File: src/rtl/sort_5_serial.sv
// Serial insertion sorter: accepts up to N words, keeps them sorted on arrival, then drains them in order.
// Define SORT_5_SERIAL_DESCEND_EN to drain largest-first instead of smallest-first.
module sort_5_serial #(
    parameter int unsigned N     = 5,
    parameter int unsigned WIDTH = 32
) (
    input  logic             clk,
    input  logic             rst,
    input  logic [WIDTH-1:0] in_data_i,
    input  logic             in_valid_i,
    input  logic             in_last_i,
    output logic             in_ready_o,
    output logic [WIDTH-1:0] out_data_o,
    output logic             out_valid_o,
    output logic             out_last_o,
    input  logic             out_ready_i
);

    localparam int unsigned CNT_W = $clog2(N + 1);
`ifdef SORT_5_SERIAL_DESCEND_EN
    localparam bit DESCEND = 1'b1;
`else
    localparam bit DESCEND = 1'b0;
`endif

    typedef enum logic {
        FILL  = 1'b0,
        DRAIN = 1'b1
    } state_t;

    state_t           state_q, state_d;
    logic [WIDTH-1:0] arr_q [N];
    logic [WIDTH-1:0] arr_d [N];
    logic [CNT_W-1:0] cnt_q, cnt_d;
    logic [CNT_W-1:0] ins_pos;
    logic [N-1:0]     before_c;
    logic             in_fire;
    logic             out_fire;

    assign in_fire  = in_valid_i && in_ready_o;
    assign out_fire = out_valid_o && out_ready_i;

    // State register
    always_ff @(posedge clk) begin
        if (rst) begin
            state_q <= FILL;
        end else begin
            state_q <= state_d;
        end
    end

    // Next-state logic
    always_comb begin
        state_d = state_q;
        case (state_q)
            FILL: begin
                if (in_fire && (in_last_i || (cnt_q == CNT_W'(N - 1)))) begin
                    state_d = DRAIN;
                end
            end
            DRAIN: begin
                if (out_fire && out_last_o) begin
                    state_d = FILL;
                end
            end
            default: state_d = FILL;
        endcase
    end

    // Handshake outputs decoded from registered state only
    always_comb begin
        in_ready_o  = 1'b0;
        out_valid_o = 1'b0;
        out_last_o  = 1'b0;
        out_data_o  = arr_q[0];
        case (state_q)
            FILL:    in_ready_o = ~rst;
            DRAIN: begin
                out_valid_o = 1'b1;
                out_last_o  = (cnt_q == CNT_W'(1));
            end
            default: in_ready_o = 1'b0;
        endcase
    end

    // Occupied entries that must stay ahead of the new word; ties keep arrival order
    always_comb begin
        before_c = '0;
        for (int unsigned i = 0; i < N; i++) begin
            before_c[i] = (CNT_W'(i) < cnt_q) &&
                          (DESCEND ? (arr_q[i] >= in_data_i) : (arr_q[i] <= in_data_i));
        end
    end

    always_comb begin
        ins_pos = '0;
        for (int unsigned i = 0; i < N; i++) begin
            if (before_c[i]) begin
                ins_pos = ins_pos + CNT_W'(1);
            end
        end
    end

    // Insert-with-shift-up on accept, shift-down on drain
    always_comb begin
        arr_d = arr_q;
        cnt_d = cnt_q;
        if (in_fire) begin
            if (ins_pos == '0) begin
                arr_d[0] = in_data_i;
            end
            for (int unsigned i = 1; i < N; i++) begin
                if (CNT_W'(i) == ins_pos) begin
                    arr_d[i] = in_data_i;
                end else if ((CNT_W'(i) > ins_pos) && (CNT_W'(i) <= cnt_q)) begin
                    arr_d[i] = arr_q[i-1];
                end
            end
            cnt_d = cnt_q + CNT_W'(1);
        end else if (out_fire) begin
            for (int unsigned i = 0; i + 1 < N; i++) begin
                arr_d[i] = arr_q[i+1];
            end
            arr_d[N-1] = '0;
            cnt_d      = cnt_q - CNT_W'(1);
        end
    end

    always_ff @(posedge clk) begin
        if (rst) begin
            cnt_q <= '0;
            for (int unsigned i = 0; i < N; i++) begin
                arr_q[i] <= '0;
            end
        end else begin
            cnt_q <= cnt_d;
            arr_q <= arr_d;
        end
    end

endmodule

File: config.mk
export PLATFORM = ihp-sg13g2
export DESIGN_NAME = sort_5_serial
export DESIGN_NICKNAME = d
export VERILOG_FILES = /design/src/rtl/sort_5_serial.sv
export SDC_FILE = /design/constraint.sdc
export NUM_CORES = 1
export LEC_CHECK = 0
export BUFFER_PORTS_ARGS = -buffer_cell sg13g2_buf_1
export CAP_MARGIN = 20
export CELL_PAD_IN_SITES_DETAIL_PLACEMENT = 0
export CELL_PAD_IN_SITES_GLOBAL_PLACEMENT = 1
export CORE_ASPECT_RATIO = 0.8
export CORE_UTILIZATION = 50
export DETAILED_ROUTE_END_ITERATION = 6
export HOLD_SLACK_MARGIN = 0.15
export PLACE_DENSITY = 0.9
export SYNTH_ARGS = -nofsm -noshare
export SYNTH_HDL_FRONTEND = slang
export SYNTH_SLANG_ARGS = --single-unit
File: constraint.sdc
create_clock -name clk -period 3.1 [get_ports clk]
set_clock_uncertainty 0.1 [all_clocks]
set_input_delay 0.465 -clock clk [delete_from_list [all_inputs] [get_ports clk]]
set_output_delay 0.465 -clock clk [all_outputs]
set_load 0.005 [all_outputs]
File: ihp-sg13g2_excerpts/config.mk
# Excerpt of ihp-sg13g2/config.mk
# A value set with ?= is a default, which the design's own settings replace.
export DONT_USE_CELLS += \
sg13g2_lgcp_1 \
sg13g2_sighold \
sg13g2_slgcp_1 \
sg13g2_dfrbp_2
export IO_PLACER_V ?= Metal2
export IO_PLACER_H ?= Metal3
export CORE_MARGIN ?= 17.5
export PLACE_DENSITY ?= 0.65
export MIN_ROUTING_LAYER    ?= Metal2
export MAX_ROUTING_LAYER    ?= Metal5
File: ihp-sg13g2_excerpts/tech.lef
# Excerpt of ihp-sg13g2/lef/sg13g2_tech.lef
LAYER Metal2
  TYPE ROUTING ;
  DIRECTION VERTICAL ;
  PITCH 0.48 ;
  WIDTH 0.20 ;
END Metal2
LAYER Metal3
  TYPE ROUTING ;
  DIRECTION HORIZONTAL ;
  PITCH 0.42 ;
  WIDTH 0.20 ;
END Metal3
LAYER Metal4
  TYPE ROUTING ;
  DIRECTION VERTICAL ;
  PITCH 0.48 ;
  WIDTH 0.20 ;
END Metal4
LAYER Metal5
  TYPE ROUTING ;
  DIRECTION HORIZONTAL ;
  PITCH 0.42 ;
  WIDTH 0.20 ;
END Metal5
# Excerpt of ihp-sg13g2/lef/sg13g2_stdcell.lef
SITE CoreSite
  CLASS CORE ;
  SIZE 0.48 BY 3.78 ;
END CoreSite
File: ihp-sg13g2_excerpts/setRC.tcl
# Excerpt of ihp-sg13g2/setRC.tcl
# Resistance in kohm and capacitance in pF, per um of wire. Final timing uses extracted values instead.
set_layer_rc -layer Metal2 -resistance 2.53519E-03 -capacitance 1.69121E-04
set_layer_rc -layer Metal3 -resistance 1.54329E-03 -capacitance 1.82832E-04
set_layer_rc -layer Metal4 -resistance 6.31424E-04 -capacitance 1.66454E-04
set_layer_rc -layer Metal5 -resistance 6.84051E-04 -capacitance 8.57431E-05
set_wire_rc -signal -resistance 2.07259E-03 -capacitance 1.73072E-04
set_wire_rc -clock -resistance 2.48603E-03 -capacitance 1.44812E-04
File: ihp-sg13g2_excerpts/cells.lib
/* An excerpt, not the whole library; the values are those that the flow read. Cells: for some kinds
   of gate, the type with the most instances after synthesis (run 1). It also covers part of the
   worst setup path after layout (run 1). Some of that path's arcs have their delay table, with only
   the index points near the path's slews and loads. Where several tables fit an arc's edges, the
   slowest sets its delay; tables that set no delay on this path are left out. Everything else is
   left out. */
/* ihp-sg13g2/lib/sg13g2_stdcell_typ_1p20V_25C.lib */
library (sg13g2_stdcell_typ_1p20V_25C) {
  delay_model : table_lookup;
  capacitive_load_unit (1,pf);
  leakage_power_unit : "1pW";
  time_unit : "1ns";
  voltage_unit : "1V";
  nom_temperature : 25;
  nom_voltage : 1.2;
  operating_conditions (sg13g2_stdcell_typ_1p20V_25C) {
    process : 1;
    temperature : 25;
    voltage : 1.2;
  }
  lu_table_template (TIMING_DELAY_7x7ds1) {
    variable_1 : input_net_transition;
    variable_2 : total_output_net_capacitance;
  }
  cell (sg13g2_a21oi_1) {
    area : 9.072;
    pin (Y) {
      direction : "output";
      function : "!((A1*A2)+B1)";
      timing () {
        related_pin : "A2";
        timing_sense : negative_unate;
        timing_type : combinational;
        cell_rise (TIMING_DELAY_7x7ds1) {
          index_1 ("0.0186, 0.0966, 0.174");
          index_2 ("0.039, 0.0648, 0.108");
          values ( \
            "0.276798, 0.42621, 0.675843", \
            "0.310125, 0.459486, 0.709508", \
            "0.338835, 0.488364, 0.738427" \
          );
        }
      }
    }
    pin (A1) {
      direction : "input";
      capacitance : 0.00301392;
    }
    pin (A2) {
      direction : "input";
      capacitance : 0.00304949;
    }
    pin (B1) {
      direction : "input";
      capacitance : 0.00287829;
    }
  }
  cell (sg13g2_buf_1) {
    area : 7.2576;
    cell_leakage_power : 110.317;
    pin (X) {
      direction : "output";
      function : "A";
    }
    pin (A) {
      direction : "input";
      capacitance : 0.00226339;
    }
  }
  cell (sg13g2_buf_2) {
    area : 9.072;
    pin (X) {
      direction : "output";
      function : "A";
      timing () {
        related_pin : "A";
        timing_sense : positive_unate;
        timing_type : combinational;
        cell_fall (TIMING_DELAY_7x7ds1) {
          index_1 ("0.0966, 0.174");
          index_2 ("0.001, 0.0468");
          values ( \
            "0.0973287, 0.160149", \
            "0.121182, 0.185907" \
          );
        }
      }
    }
    pin (A) {
      direction : "input";
      capacitance : 0.00261926;
    }
  }
  cell (sg13g2_buf_8) {
    area : 23.5872;
    pin (X) {
      direction : "output";
      function : "A";
      timing () {
        related_pin : "A";
        timing_sense : positive_unate;
        timing_type : combinational;
        cell_rise (TIMING_DELAY_7x7ds1) {
          index_1 ("0.0186, 0.0966");
          index_2 ("0.001, 0.1872, 0.312");
          values ( \
            "0.0558704, 0.128711, 0.172578", \
            "0.0936785, 0.167695, 0.211413" \
          );
        }
      }
    }
    pin (A) {
      direction : "input";
      capacitance : 0.00856578;
    }
  }
  cell (sg13g2_nand2b_1) {
    area : 9.072;
    pin (Y) {
      direction : "output";
      function : "!(!A_N*B)";
      timing () {
        related_pin : "B";
        timing_sense : negative_unate;
        timing_type : combinational;
        cell_fall (TIMING_DELAY_7x7ds1) {
          index_1 ("0.0966, 0.174");
          index_2 ("0.001, 0.0234");
          values ( \
            "0.0611691, 0.167966", \
            "0.0754259, 0.198831" \
          );
        }
      }
    }
    pin (A_N) {
      direction : "input";
      capacitance : 0.00224218;
    }
    pin (B) {
      direction : "input";
      capacitance : 0.00302537;
    }
  }
  cell (sg13g2_nor2_1) {
    area : 7.2576;
    cell_leakage_power : 82.9235;
    pin (Y) {
      direction : "output";
      function : "!(A+B)";
    }
    pin (A) {
      direction : "input";
      capacitance : 0.00304068;
    }
    pin (B) {
      direction : "input";
      capacitance : 0.00291906;
    }
  }
  cell (sg13g2_nor4_1) {
    area : 10.8864;
    pin (Y) {
      direction : "output";
      function : "!(A+B+C+D)";
      timing () {
        related_pin : "B";
        timing_sense : negative_unate;
        timing_type : combinational;
        cell_fall (TIMING_DELAY_7x7ds1) {
          index_1 ("0.0966, 0.174, 0.3294");
          index_2 ("0.001, 0.0234, 0.039");
          values ( \
            "0.0628627, 0.130771, 0.167919", \
            "0.0823981, 0.167724, 0.210465", \
            "0.109183, 0.224214, 0.277916" \
          );
        }
      }
    }
    pin (A) {
      direction : "input";
      capacitance : 0.00298675;
    }
    pin (B) {
      direction : "input";
      capacitance : 0.003003;
    }
    pin (C) {
      direction : "input";
      capacitance : 0.00297233;
    }
    pin (D) {
      direction : "input";
      capacitance : 0.00283259;
    }
  }
  cell (sg13g2_o21ai_1) {
    area : 9.072;
    cell_leakage_power : 126.64;
    pin (Y) {
      direction : "output";
      function : "!((A1+A2)*B1)";
      timing () {
        related_pin : "B1";
        timing_sense : negative_unate;
        timing_type : combinational;
        when : "(!A1 * A2)";
        cell_rise (TIMING_DELAY_7x7ds1) {
          index_1 ("0.0186, 0.0966, 0.174");
          index_2 ("0.001, 0.0234");
          values ( \
            "0.0262113, 0.103863", \
            "0.049992, 0.147256", \
            "0.0625123, 0.18345" \
          );
        }
      }
    }
    pin (A1) {
      direction : "input";
      capacitance : 0.00337155;
    }
    pin (A2) {
      direction : "input";
      capacitance : 0.0033406;
    }
    pin (B1) {
      direction : "input";
      capacitance : 0.00320963;
    }
  }
  cell (sg13g2_or4_1) {
    area : 14.5152;
    pin (X) {
      direction : "output";
      function : "(A+B+C+D)";
      timing () {
        related_pin : "B";
        timing_sense : positive_unate;
        timing_type : combinational;
        cell_fall (TIMING_DELAY_7x7ds1) {
          index_1 ("0.0186, 0.0966");
          index_2 ("0.001, 0.0234, 0.039");
          values ( \
            "0.181325, 0.268258, 0.309495", \
            "0.207851, 0.294941, 0.336359" \
          );
        }
      }
    }
    pin (A) {
      direction : "input";
      capacitance : 0.00258785;
    }
    pin (B) {
      direction : "input";
      capacitance : 0.00249715;
    }
    pin (C) {
      direction : "input";
      capacitance : 0.00246439;
    }
    pin (D) {
      direction : "input";
      capacitance : 0.00238229;
    }
  }
}
Use of the excerpt's cells after synthesis (run 1)
{"cell_type": "buf_1", "count": 203, "area_um2": 1473.3}
{"cell_type": "nor2_1", "count": 183, "area_um2": 1328.1}
{"cell_type": "o21ai_1", "count": 181, "area_um2": 1642.0}
{"cell_type": "nand2b_1", "count": 144, "area_um2": 1306.4}
{"cell_type": "a21oi_1", "count": 135, "area_um2": 1224.7}
{"cell_type": "buf_2", "count": 79, "area_um2": 716.7}
{"cell_type": "nor4_1", "count": 30, "area_um2": 326.6}
{"cell_type": "buf_8", "count": 21, "area_um2": 495.3}
{"cell_type": "or4_1", "count": 4, "area_um2": 58.1}
{"cell_type": "types not in the excerpt (28)", "count": 1279, "area_um2": 20389.7}
{"cell_type": "total", "count": 2259, "area_um2": 28961.0}

Slew, load and delay along the final worst setup path (run 1)
Extracted parasitics: loads include the wires, and delays are computed at the effective capacitance, not at the whole load.
{"block": "layout_launch", "path_type": "input-to-reg", "input_arrival_ns": 0.4650}
{"cell_type": "buf_1", "arc": "A->X", "edges": "rise->rise", "input_wire_delay_ns": 0.0001, "input_slew_ns": 0.0003, "fanout": 5, "load_pF": 0.0302, "cell_delay_ns": 0.1261}
{"cell_type": "buf_1", "arc": "A->X", "edges": "rise->rise", "input_wire_delay_ns": 0.0007, "input_slew_ns": 0.1289, "fanout": 4, "load_pF": 0.0185, "cell_delay_ns": 0.1437}
{"cell_type": "buf_1", "arc": "A->X", "edges": "rise->rise", "input_wire_delay_ns": 0.0000, "input_slew_ns": 0.0843, "fanout": 6, "load_pF": 0.0290, "cell_delay_ns": 0.1592}
{"cell_type": "nand2b_1", "arc": "B->Y", "edges": "rise->fall", "input_wire_delay_ns": 0.0005, "input_slew_ns": 0.1243, "fanout": 1, "load_pF": 0.0055, "cell_delay_ns": 0.0891}
{"cell_type": "o21ai_1", "arc": "B1->Y", "edges": "fall->rise", "input_wire_delay_ns": 0.0000, "input_slew_ns": 0.0551, "fanout": 1, "load_pF": 0.0042, "cell_delay_ns": 0.0499}
{"cell_type": "o21ai_1", "arc": "A2->Y", "edges": "rise->fall", "input_wire_delay_ns": 0.0000, "input_slew_ns": 0.0828, "fanout": 1, "load_pF": 0.0057, "cell_delay_ns": 0.0804}
{"cell_type": "a21oi_1", "arc": "B1->Y", "edges": "fall->rise", "input_wire_delay_ns": 0.0001, "input_slew_ns": 0.0621, "fanout": 1, "load_pF": 0.0046, "cell_delay_ns": 0.0817}
{"cell_type": "buf_2", "arc": "A->X", "edges": "rise->rise", "input_wire_delay_ns": 0.0000, "input_slew_ns": 0.0698, "fanout": 2, "load_pF": 0.0341, "cell_delay_ns": 0.1311}
{"cell_type": "nand4_1", "arc": "A->Y", "edges": "rise->fall", "input_wire_delay_ns": 0.0014, "input_slew_ns": 0.0793, "fanout": 1, "load_pF": 0.0056, "cell_delay_ns": 0.1158}
{"cell_type": "buf_2", "arc": "A->X", "edges": "fall->fall", "input_wire_delay_ns": 0.0001, "input_slew_ns": 0.1033, "fanout": 1, "load_pF": 0.0137, "cell_delay_ns": 0.1168}
{"cell_type": "or4_1", "arc": "B->X", "edges": "fall->fall", "input_wire_delay_ns": 0.0002, "input_slew_ns": 0.0354, "fanout": 5, "load_pF": 0.0376, "cell_delay_ns": 0.3107}
{"cell_type": "nand2_1", "arc": "A->Y", "edges": "fall->rise", "input_wire_delay_ns": 0.0013, "input_slew_ns": 0.1460, "fanout": 3, "load_pF": 0.0122, "cell_delay_ns": 0.1008}
{"cell_type": "buf_1", "arc": "A->X", "edges": "rise->rise", "input_wire_delay_ns": 0.0001, "input_slew_ns": 0.0807, "fanout": 5, "load_pF": 0.0322, "cell_delay_ns": 0.1665}
{"cell_type": "nor4_1", "arc": "B->Y", "edges": "rise->fall", "input_wire_delay_ns": 0.0005, "input_slew_ns": 0.1370, "fanout": 1, "load_pF": 0.0040, "cell_delay_ns": 0.0832}
{"cell_type": "a21oi_1", "arc": "A2->Y", "edges": "fall->rise", "input_wire_delay_ns": 0.0000, "input_slew_ns": 0.0630, "fanout": 3, "load_pF": 0.0551, "cell_delay_ns": 0.3879}
{"cell_type": "buf_4", "arc": "A->X", "edges": "rise->rise", "input_wire_delay_ns": 0.0010, "input_slew_ns": 0.4705, "fanout": 4, "load_pF": 0.0332, "cell_delay_ns": 0.2458}
{"cell_type": "buf_4", "arc": "A->X", "edges": "rise->rise", "input_wire_delay_ns": 0.0008, "input_slew_ns": 0.0650, "fanout": 8, "load_pF": 0.0345, "cell_delay_ns": 0.1231}
{"cell_type": "buf_8", "arc": "A->X", "edges": "rise->rise", "input_wire_delay_ns": 0.0003, "input_slew_ns": 0.0507, "fanout": 4, "load_pF": 0.0156, "cell_delay_ns": 0.0772}
{"cell_type": "nand2_1", "arc": "B->Y", "edges": "rise->fall", "input_wire_delay_ns": 0.0001, "input_slew_ns": 0.0227, "fanout": 1, "load_pF": 0.0037, "cell_delay_ns": 0.0477}
{"cell_type": "a21oi_1", "arc": "A1->Y", "edges": "fall->rise", "input_wire_delay_ns": 0.0000, "input_slew_ns": 0.0498, "fanout": 1, "load_pF": 0.0040, "cell_delay_ns": 0.0752}
{"block": "layout_capture", "t_arrival_ns": 3.1842, "required_time_ns": 3.2490, "path_slack_ns": 0.0648}

==> impl_metrics.csv, run 1 <==
group,metric,value,unit
global_routing,grt_pass1_vias,17065,
routing,vias_per_cell,6.82,
routing,drtAntennaViolNets,0,
setup_path,start_kind,"input port",
layout,num-fill-cells,3222,
pwr,p_leak,1670,nW
logic_synthesis,synth_area_per_cell,12.8,sq um
timing,drv_fanout,1,
clock_tree,cts_root_buf,"buf_8",
setup_path,slowest_delay,390,ps
clock_tree,cts_tree,"done",
timing,setup_viol,0,
placement,dp_slack,-369,ps
setup_path,slowest_stage,"a21oi_1",
clock_tree,htreeDepth,5,
setup_path,worst_setup_path_end_kind,"flop",
logic_synthesis,synthDistinctLibCells,37,
clock_tree,clk_latency,390,ps
worst_hold_path,hold_path.startpoint,"arr_q[14]",
routing,wirelength,81000,um
clock_tree,clock-sinks,164,
die,die_y,250,um
setup_path,reg2reg_slack,170,ps
timing,max_freq,329,MHz
logic_synthesis,syn_inst,2259,
die,core-area,56900,sq um
global_routing,grt_pass1_wl,123000,um
logic_synthesis,yosys.area.top_type,"dfrbpq_1",
clock_tree,clkTransAtPathRegs,30,ps
placement,portBuffers,71,
pwr,ir_worst_vdd,0.00739,V
routing,route.layer.metal2.wl,34300,um
die,dieWidth,304,um
placement,place.gp.congestion,0.562,
logic_synthesis,ys_ff_latch,164,
timing,hold_violations,0,
setup_path,critical_path_class,"input port to flop",
timing,setup_slack,64.8,ps
pwr,power_density,218,nW/um^2
worst_hold_path,hold_end,"arr_q[14]",
logic_synthesis,synth_warnings,1,
worst_hold_path,hold_path_depth,2,
routing,dr_wl_metal3,38700,um
routing,dr.pass1.iters,5,
routing,wire_per_inst,30.9,um
logic_synthesis,ys_seq_area_frac,0.277,
routing,wl_metal4,7220,um
run_status,status,"finished with violations",
layout,n_antenna_cell,0,
layout,area_growth,13.5,%
timing,timing.setup.tns,0,ps
flow_run,max-cap-violations,0,
placement,dp_hpwl,64800,um
logic_synthesis,synthTopCellsByArea,"dfrbpq_1 28%, a221oi_1 6.7%, o21ai_1 5.7%, buf_1 5.1%, nor2_1 4.6%",
setup_path,r2r_cells,15,
timing,fin_crit_sh,0.979,
setup_path,cp_top_family,"buffers and inverters",
die,tap-cell-count,0,
die,die_area,76100,sq um
logic_synthesis,synth_flop_cell,"dfrbpq_1",
layout,finalNetCount,2660,
die,initial_core_util,0.509,
logic_synthesis,yosysTopAreaCellShare,0.277,
logic_synthesis,synth_area,29000,sq um
setup_path,r2r_start,"arr_q[117]",
routing,vias,17903,
logic_synthesis,synthMostInstantiatedCell,"buf_1",
timing,max_slew_margin,0.769,
setup_path,crit_fanout,8,
timing,rsz0062_at_grt,"false",
pwr,design_power_total,0.00717,W
setup_path,timing.critical_path.mode_cell,"buf_1",
timing,drv_slew,0,
setup_path,critPathBufInv,9,
clock_tree,numCtsBuffers,49,
setup_path,r2r_end,"arr_q[118]",
layout,drive_above_1_share,0.0937,
routing,first_iter_violations,1703,
logic_synthesis,yosys-top-cells-count,"203 x buf_1, 183 x nor2_1, 181 x o21ai_1",
setup_path,crit_chain,"buf_1 -> buf_1 -> buf_1 -> nand2b_1 -> o21ai_1 -> o21ai_1 -> a21oi_1 -> buf_2 -> nand4_1 -> buf_2 -> or4_1 -> nand2_1 -> buf_1 -> nor4_1 -> a21oi_1 -> buf_4 -> buf_4 -> buf_8 -> nand2_1 -> a21oi_1",
die,ioPinCount,72,
clock_tree,cts_buffer_depth,3,
layout,postLayoutCoreUtil,0.577,
die,placementRows,56,
global_routing,grt_start_max_net_pins,17,
routing,remaining_drc_errors,0,
global_routing,grt_usage,0.138,
global_routing,antenna_found_initial,0,
timing,worst_pin_slew,580,ps
setup_path,required,3250,ps
timing,min_period,3040,ps
setup_path,crit_arrival,3180,ps
worst_hold_path,holdCritPathClass,"flop to flop",
run_status,violations,"max-fanout violations",
global_routing,grt-ovfl-total,0,
timing,holdWs,228,ps
through the flow:
step	instances	instance area (sq um)
final	2625	32900
after global routing	2625	32900
after CTS	2619	32800
after detailed placement	2566	31300
after global placement	2566	31300
after floorplan	2422	30100
flip-flops by register name, summed over array words and instances, names as in the netlist:
register and cells:
out_data_o 32, state_q 1, arr_q 128, cnt_q 3
where the power goes:
group / internal [W] / switching, W
Combinational: 0.000724 / 0.00103
Sequential: 0.00301 / 0.000114
Clock: 0.00154 / 0.000759
routing by layer:
layer,GRT usage,share of wire,vias to the layer above
Metal4,0.00998,0.089,83
Metal2,0.310,0.42,8141
Metal1,-,-,8429
Metal3,0.239,0.48,1250
Metal5,0.000806,0.0093,-
cell usage in the layout, fill, tap and decap left out, drive strengths merged:
master,instances
a21o,50
a21oi,137
a221oi,134
a22oi,13
and2,59
and3,11
and4,37
buf,571
dfrbpq,164
inv,114
mux2,26
nand2,114
nand2b,144
nand3,125
nand3b,51
nand4,33
nor2,184
nor2b,95
nor3,60
nor4,35
o21ai,181
or2,6
or3,37
or4,4
tiehi,164
xnor2,30
xor2,46
what timing repair did:
action / in CTS / in global routing
endpoints found under the setup margin: 0 / 119
setup buffers: 0 / 6
resized for setup: 0 / 5
hold endpoints to repair: 0 / 0
hold buffers: 0 / 0
worst reg2reg max path, stage by stage, from the launching register on:
cell and delay [ps]:
dfrbpq_1 220, nor2b_1 70, or4_1 250, nor4_2 250, nand3_1 130, buf_4 100, a21oi_1 140, or4_1 220
a22oi_1 140, nand2b_1 150, buf_1 110, a21oi_2 160, mux2_2 300, buf_4 130, a221oi_1 180, a21o_1 150
area by class of cell:
type / count / area (sq um) / share of cell area
multi-input combinational: 1612 / 16500 / 0.501
tie: 164 / 1190 / 0.0362
clock buffer: 49 / 1500 / 0.0458
timing repair buffer: 522 / 5040 / 0.153
clock inverter: 4 / 21.8 / 0.000663
sequential: 164 / 8030 / 0.245
inverter: 110 / 599 / 0.0182
logic make-up after synthesis:
group / count (synthesis) / share of synthesized area
AND/OR/NAND/NOR: 995 / 0.320
AO/OA/AOI/OAI: 515 / 0.194
buffers and inverters: 482 / 0.154
flip-flops: 164 / 0.277
XOR/XNOR: 76 / 0.0381
multiplexers: 26 / 0.0163
other: 1 / 0.000251
worst max path at each step:
| stage | from | to | slack [ps] | cells after the start |
|---|---|---|---|---|
| floorplan | in_data_i[22] | arr_q[19] | 290 | 18 |
| global placement | in_data_i[22] | arr_q[122] | -230 | 15 |
| detailed placement | in_data_i[22] | arr_q[105] | -370 | 15 |
| CTS | in_data_i[22] | arr_q[105] | 40 | 15 |
| global route | arr_q[95] | arr_q[32] | 10 | 17 |
| finish | in_data_i[31] | out_data_o[20] | 60 | 20 |
No activity file was read; power rests on OpenSTA's default activity.
==> run 2: changes to the inputs <==
--- a/config.mk
+++ b/config.mk
@@ -13,7 +13,7 @@
 export CORE_UTILIZATION = 50
 export DETAILED_ROUTE_END_ITERATION = 6
 export HOLD_SLACK_MARGIN = 0.15
-export PLACE_DENSITY = 0.9
+export PLACE_DENSITY_LB_ADDON = 0.12
 export SYNTH_ARGS = -nofsm -noshare
 export SYNTH_HDL_FRONTEND = slang
 export SYNTH_SLANG_ARGS = --single-unit
==> constraint.sdc (replaced) <==
create_clock -name clk -period 2.9 [get_ports clk]
set_clock_uncertainty 0.1 [all_clocks]
set_input_delay 0.435 -clock clk [delete_from_list [all_inputs] [get_ports clk]]
set_output_delay 0.435 -clock clk [all_outputs]
set_load 0.005 [all_outputs]
==> impl_metrics.csv, run 2 (same netlist as run 1, synthesis figures left out) <==
group,metric,value,unit
run_status,status,"finished with violations",
run_status,violations,"max-fanout violations",
placement,dp_slack,-541,ps
clock_tree,cts_root_buf,"buf_8",
routing,wirelength,83300,um
timing,fin_crit_sh,0.994,
layout,largest_reg_flops,128,
global_routing,grt-ovfl-total,0,
die,die_area,76100,sq um
clock_tree,clock-sinks,164,
routing,route.layer.metal2.wl,37300,um
setup_path,crit_fanout,8,
setup_path,timing.critical_path.mode_cell,"buf_1",
timing,setup_slack,18.4,ps
routing,vias_per_cell,6.35,
placement,place.gp.congestion,0.532,
global_routing,antenna_found_initial,0,
clock_tree,htreeDepth,5,
clock_tree,clk_latency,390,ps
setup_path,crit_chain,"buf_1 -> buf_1 -> nand2b_1 -> nand4_1 -> nor4_2 -> buf_2 -> nand3_1 -> buf_4 -> a21oi_2 -> or4_1 -> buf_1 -> nand2_2 -> o21ai_1 -> buf_2 -> buf_1 -> nand3_1 -> buf_4 -> buf_1 -> buf_2 -> buf_8 -> nor2_1 -> a221oi_1 -> a21o_1",
placement,portBuffers,71,
setup_path,r2r_start,"arr_q[116]",
clock_tree,hold_buffers,0,
clock_tree,cts_buffer_depth,3,
timing,drv_fanout,1,
layout,ff_latch_area,8070,sq um
setup_path,critPathBufInv,11,
worst_hold_path,hold_path.startpoint,"arr_q[14]",
setup_path,r2r_end,"arr_q[104]",
routing,wire_per_inst,29.9,um
routing,drtAntennaViolNets,0,
timing,max_freq,347,MHz
worst_hold_path,hold_end,"arr_q[14]",
layout,largest_register,"arr_q",
routing,first_iter_violations,1460,
worst_hold_path,holdCritPathClass,"flop to flop",
global_routing,grt_start_max_net_pins,17,
layout,final_common_cell,"buf_1",
setup_path,reg2reg_slack,70,ps
setup_path,start_kind,"input port",
layout,finalNetCount,2822,
die,die_y,250,um
die,tap-cell-count,0,
timing,drv_slew,0,
placement,dp.cells,2694,
placement,place_area,32300,sq um
setup_path,critical_path_class,"input port to flop",
pwr,p_leak,1570,nW
clock_tree,cts_tree,"done",
layout,num-fill-cells,3240,
pwr,power_density,227,nW/um^2
global_routing,grt_pass1_wl,124000,um
layout,drive_above_1_share,0.116,
clock_tree,clkTransAtPathRegs,30,ps
layout,multi_input_area,16600,sq um
setup_path,slowest_delay,190,ps
setup_path,crit_arrival,3050,ps
timing,hold_violations,0,
die,placementRows,56,
die,dieWidth,304,um
layout,stdcell_count,2787,
die,initial_core_util,0.509,
setup_path,slowest_stage,"or4_1",
timing,min_period,2880,ps
die,core-area,56900,sq um
pwr,ir_worst_vdd,0.00578,V
routing,dr.pass1.iters,5,
setup_path,cp_top_family,"buffers and inverters",
worst_hold_path,hold_path_depth,2,
timing,max_slew_margin,0.813,
setup_path,required,3070,ps
timing,worst_pin_slew,470,ps
routing,vias,17698,
setup_path,worst_setup_path_end_kind,"flop",
setup_path,r2r_cells,21,
flow_run,max-cap-violations,0,
routing,remaining_drc_errors,0,
routing,top_layer_used,"Metal5",
clock_tree,numCtsBuffers,49,
global_routing,grt_pass1_vias,17118,
timing,rsz0062_at_grt,"true",
routing,wl_metal4,4930,um
layout,fin_area,34500,sq um
timing,setup_viol,0,
die,ioPinCount,72,
layout,area_growth,19.3,%
layout,layout_common_cells,"462 x buf_1, 183 x nor2_1, 181 x o21ai_1, 164 x tiehi, 143 x dfrbpq_1",
global_routing,grt_usage,0.142,
placement,dp_hpwl,67200,um
layout,n_antenna_cell,0,
routing,dr_wl_metal3,40500,um
run 2: cell types whose count changed in the layout (fill, tap and decap cells not counted), sizes merged:
cell | previous run | this run
buf | 571 | 733
run 2: final cells by class:
| class | instances | area share |
|---|---|---|
| multi-input combinational | 1612 | 0.479 |
| sequential | 164 | 0.234 |
| timing repair buffer | 684 | 0.191 |
| clock buffer | 49 | 0.0435 |
| tie | 164 | 0.0345 |
| inverter | 110 | 0.0174 |
| clock inverter | 4 | 0.000630 |
run 2: how the worst max path moves through the flow:
stage,to,slack [ps],startpoint,depth (start not counted)
2_1_floorplan,arr_q[19],120,in_data_i[22],18
3_3_place_gp,arr_q[103],-510,in_data_i[22],20
3_5_place_dp,arr_q[103],-540,in_data_i[21],19
4_1_cts,arr_q[127],8,arr_q[118],17
5_1_grt,arr_q[73],-90,arr_q[125],18
6_report,arr_q[104],20,in_data_i[22],23
run 2: tightest hold or removal path: stages (launching register included):
cell and delay (ps):
dfrbpq_1 180, nand3b_1 50, nand3_1 50
run 2: repair_timing:
| action | CTS | global route |
|---|---|---|
| resized for setup | 5 | 85 |
| setup buffers | 6 | 36 |
| pin swaps | 5 | 78 |
| endpoints found under the setup margin | 73 | 158 |
| gates cloned | 0 | 0 |
run 2: power breakdown:
part	internal (W)	switching, W	total (W)
clock network	0.00164	0.000854	0.00250
logic	0.000895	0.00114	0.00204
registers	0.00322	0.0000976	0.00332
total	0.00576	0.00209	0.00786
run 2: stage by stage:
stage | setup TNS [ps] | utilization | total power (W) | hold WS (ps)
6_report | 0 | 0.607 | 0.00786 | 227
3_5_place_dp | -54790 | 0.568 | 0.00520 | 220
4_1_cts | 0 | 0.596 | 0.00770 | 232
3_3_place_gp | -46030 | 0.568 | 0.00517 | 212
2_1_floorplan | 0 | - | 0.00460 | 198
5_1_grt | -1230 | 0.607 | 0.00814 | 227
run 2: per-layer routing:
metal / up-vias / global-route usage
Metal5: - / 0.00251
Metal4: 35 / 0.00536
Metal3: 789 / 0.247
Metal2: 8131 / 0.319
Metal1: 8743 / -
==> run 3: changes to the inputs <==
--- a/config.mk
+++ b/config.mk
@@ -13,6 +13,7 @@
 export CORE_UTILIZATION = 50
 export DETAILED_ROUTE_END_ITERATION = 6
 export HOLD_SLACK_MARGIN = 0.15
+export MAX_ROUTING_LAYER = Metal4
 export PLACE_DENSITY_LB_ADDON = 0.12
 export SYNTH_ARGS = -nofsm -noshare
 export SYNTH_HDL_FRONTEND = slang
==> impl_metrics.csv, run 3 (same netlist as run 1, synthesis figures left out) <==
group,metric,value,unit
placement,place.gp.congestion,0.661,
timing,fin_crit_sh,0.999,
layout,final_common_cell,"buf_1",
setup_path,required,3070,ps
pwr,swShare,0.265,
global_routing,antenna_found_initial,0,
routing,dr.pass1.iters,5,
setup_path,slowest_stage,"a221oi_1",
placement,place_area,32300,sq um
routing,wire_per_inst,29.8,um
global_routing,grt_usage,0.196,
run_status,violations,"max-fanout violations",
layout,multi_input_area,16500,sq um
timing,rsz0062_at_grt,"true",
layout,postLayoutCoreUtil,0.615,
layout,drive_above_1_share,0.118,
die,die_area,76100,sq um
placement,dp_hpwl,67200,um
global_routing,grt_pass1_wl,125000,um
layout,fin_area,35000,sq um
worst_hold_path,holdCritPathClass,"flop to flop",
placement,dp_slack,-541,ps
routing,wirelength,83900,um
global_routing,grt.busiest_layer,"Metal2",
layout,layout_common_cells,"485 x buf_1, 183 x nor2_1, 181 x o21ai_1, 164 x tiehi",
timing,max_slew_margin,0.805,
setup_path,critPathBufInv,9,
pwr,design_power_total,0.00796,W
setup_path,crit_chain,"buf_1 -> buf_1 -> nand2b_1 -> nand4_1 -> nor4_2 -> buf_2 -> nand3_1 -> buf_4 -> a21oi_2 -> or4_1 -> buf_1 -> nand2_2 -> o21ai_1 -> buf_2 -> buf_8 -> nand3_1 -> mux2_2 -> buf_8 -> buf_8 -> a221oi_1 -> a21o_1",
setup_path,slowest_delay,210,ps
setup_path,start_kind,"input port",
global_routing,grtUsagemetal3,0.249,
layout,largest_reg_flops,128,
clock_tree,cts_root_buf,"buf_8",
die,die_y,250,um
timing,worst_pin_slew,489,ps
clock_tree,clk_latency,390,ps
layout,ff_latch_area,8070,sq um
layout,num-fill-cells,3230,
routing,vias_per_cell,6.33,
die,tap-cell-count,0,
global_routing,grt-ovfl-total,0,
global_routing,metal2_usage,0.318,
clock_tree,hold_buffers,0,
clock_tree,cts_tree,"done",
setup_path,cp_top_family,"buffers and inverters",
pwr,combinationalPowerShare,0.269,
clock_tree,numCtsBuffers,49,
pwr,power_density,228,nW/um^2
layout,finalNetCount,2855,
pwr,p_int,0.00585,W
clock_tree,clkTransAtPathRegs,30,ps
timing,setup_slack,3.89,ps
layout,n_antenna_cell,0,
global_routing,grt_pass1_vias,17189,
timing,setup_viol,0,
pwr,p_clk_frac,0.314,
routing,drtAntennaViolNets,0,
die,dieWidth,304,um
placement,portBuffers,71,
clock_tree,clock-sinks,164,
flow_run,max-cap-violations,0,
clock_tree,htreeDepth,5,
pwr,p_leak,1550,nW
timing,drv_fanout,1,
pwr,ir_worst_vdd,0.00584,V
die,core-area,56900,sq um
setup_path,crit_arrival,3060,ps
die,ioPinCount,72,
pwr,p_seq_frac,0.417,
global_routing,grt_start_max_net_pins,17,
timing,holdWs,228,ps
setup_path,critical_path_class,"input port to flop",
die,initial_core_util,0.509,
routing,remaining_drc_errors,0,
layout,largest_register,"arr_q",
timing,min_period,2900,ps
timing,hold_violations,0,
clock_tree,cts_buffer_depth,3,
die,placementRows,56,
setup_path,worst_setup_path_end_kind,"flop",
routing,vias,17861,
global_routing,grtUsagemetal4,0.00565,
run_status,status,"finished with violations",
pwr,p_sw,0.00211,W
timing,drv_slew,0,
routing,first_iter_violations,1559,
setup_path,crit_fanout,8,
layout,area_growth,20.8,%
timing,max_freq,345,MHz
==> run 3: cell types whose count changed in the layout (fill, tap and decap cells not counted), sizes merged <==
cell and delta:
buf +33
==> run 3: power groups by stage <==
stage                     Sequential, W  Clock [W]  Combinational, W
after CTS                       0.00331    0.00251           0.00188
final                           0.00332    0.00250           0.00215
after floorplan                 0.00326          0           0.00134
after global routing            0.00333    0.00262           0.00230
after detailed placement        0.00334          0           0.00186
after global placement          0.00334          0           0.00183
==> run 3: per-stage QoR <==
stage | setup TNS (ps) | cells
after floorplan | 0 | 2422
after global routing | -4380 | 2820
final | 0 | 2820
after global placement | -46030 | 2691
after detailed placement | -54790 | 2694
after CTS | 0 | 2753
==> run 3: final timing paths <==
check | endpoint | start | cells past startpoint | slack, ps
setup reg to reg | arr_q[104] | out_data_o[31] | 21 | 50
hold / removal | arr_q[14] | arr_q[14] | 2 | 230
setup / recovery | arr_q[104] | in_data_i[22] | 21 | 4
hold reg to reg | arr_q[14] | arr_q[14] | 2 | 230
==> run 3: worst register-to-register path, stage by stage, from the launching register on <==
cell	delay (ps)
dfrbpq_2	210
xor2_1	120
nor4_2	230
buf_1	120
buf_1	60
buf_1	70
buf_1	70
buf_1	70
buf_1	80
buf_1	70
buf_1	70
a221oi_1	80
buf_2	130
and3_1	100
a221oi_1	200
buf_1	120
a21o_2	90
mux2_2	210
buf_1	100
buf_8	90
a221oi_1	200
a21o_1	160
==> run 3: timing repair <==
action,CTS,global route
resized for setup,5,104
setup endpoints to repair,73,158
cloned,0,0
setup buffers,6,69
pin swaps,5,82
==> run 3: final cells by class <==
cell class                      instances  share of cell area
Tie cell                              164              0.0340
Clock inverter                          4            0.000622
Multi-Input combinational cell       1612               0.473
Timing Repair Buffer                  717               0.201
Inverter                              110              0.0172
Sequential cell                       164               0.231
Clock buffer                           49              0.0430
==> run 3: routing by layer <==
layer	up-vias	wire, um
Metal4	0	5000
Metal1	8810	-
Metal3	811	41100
Metal2	8240	37800
Metal5	-	0
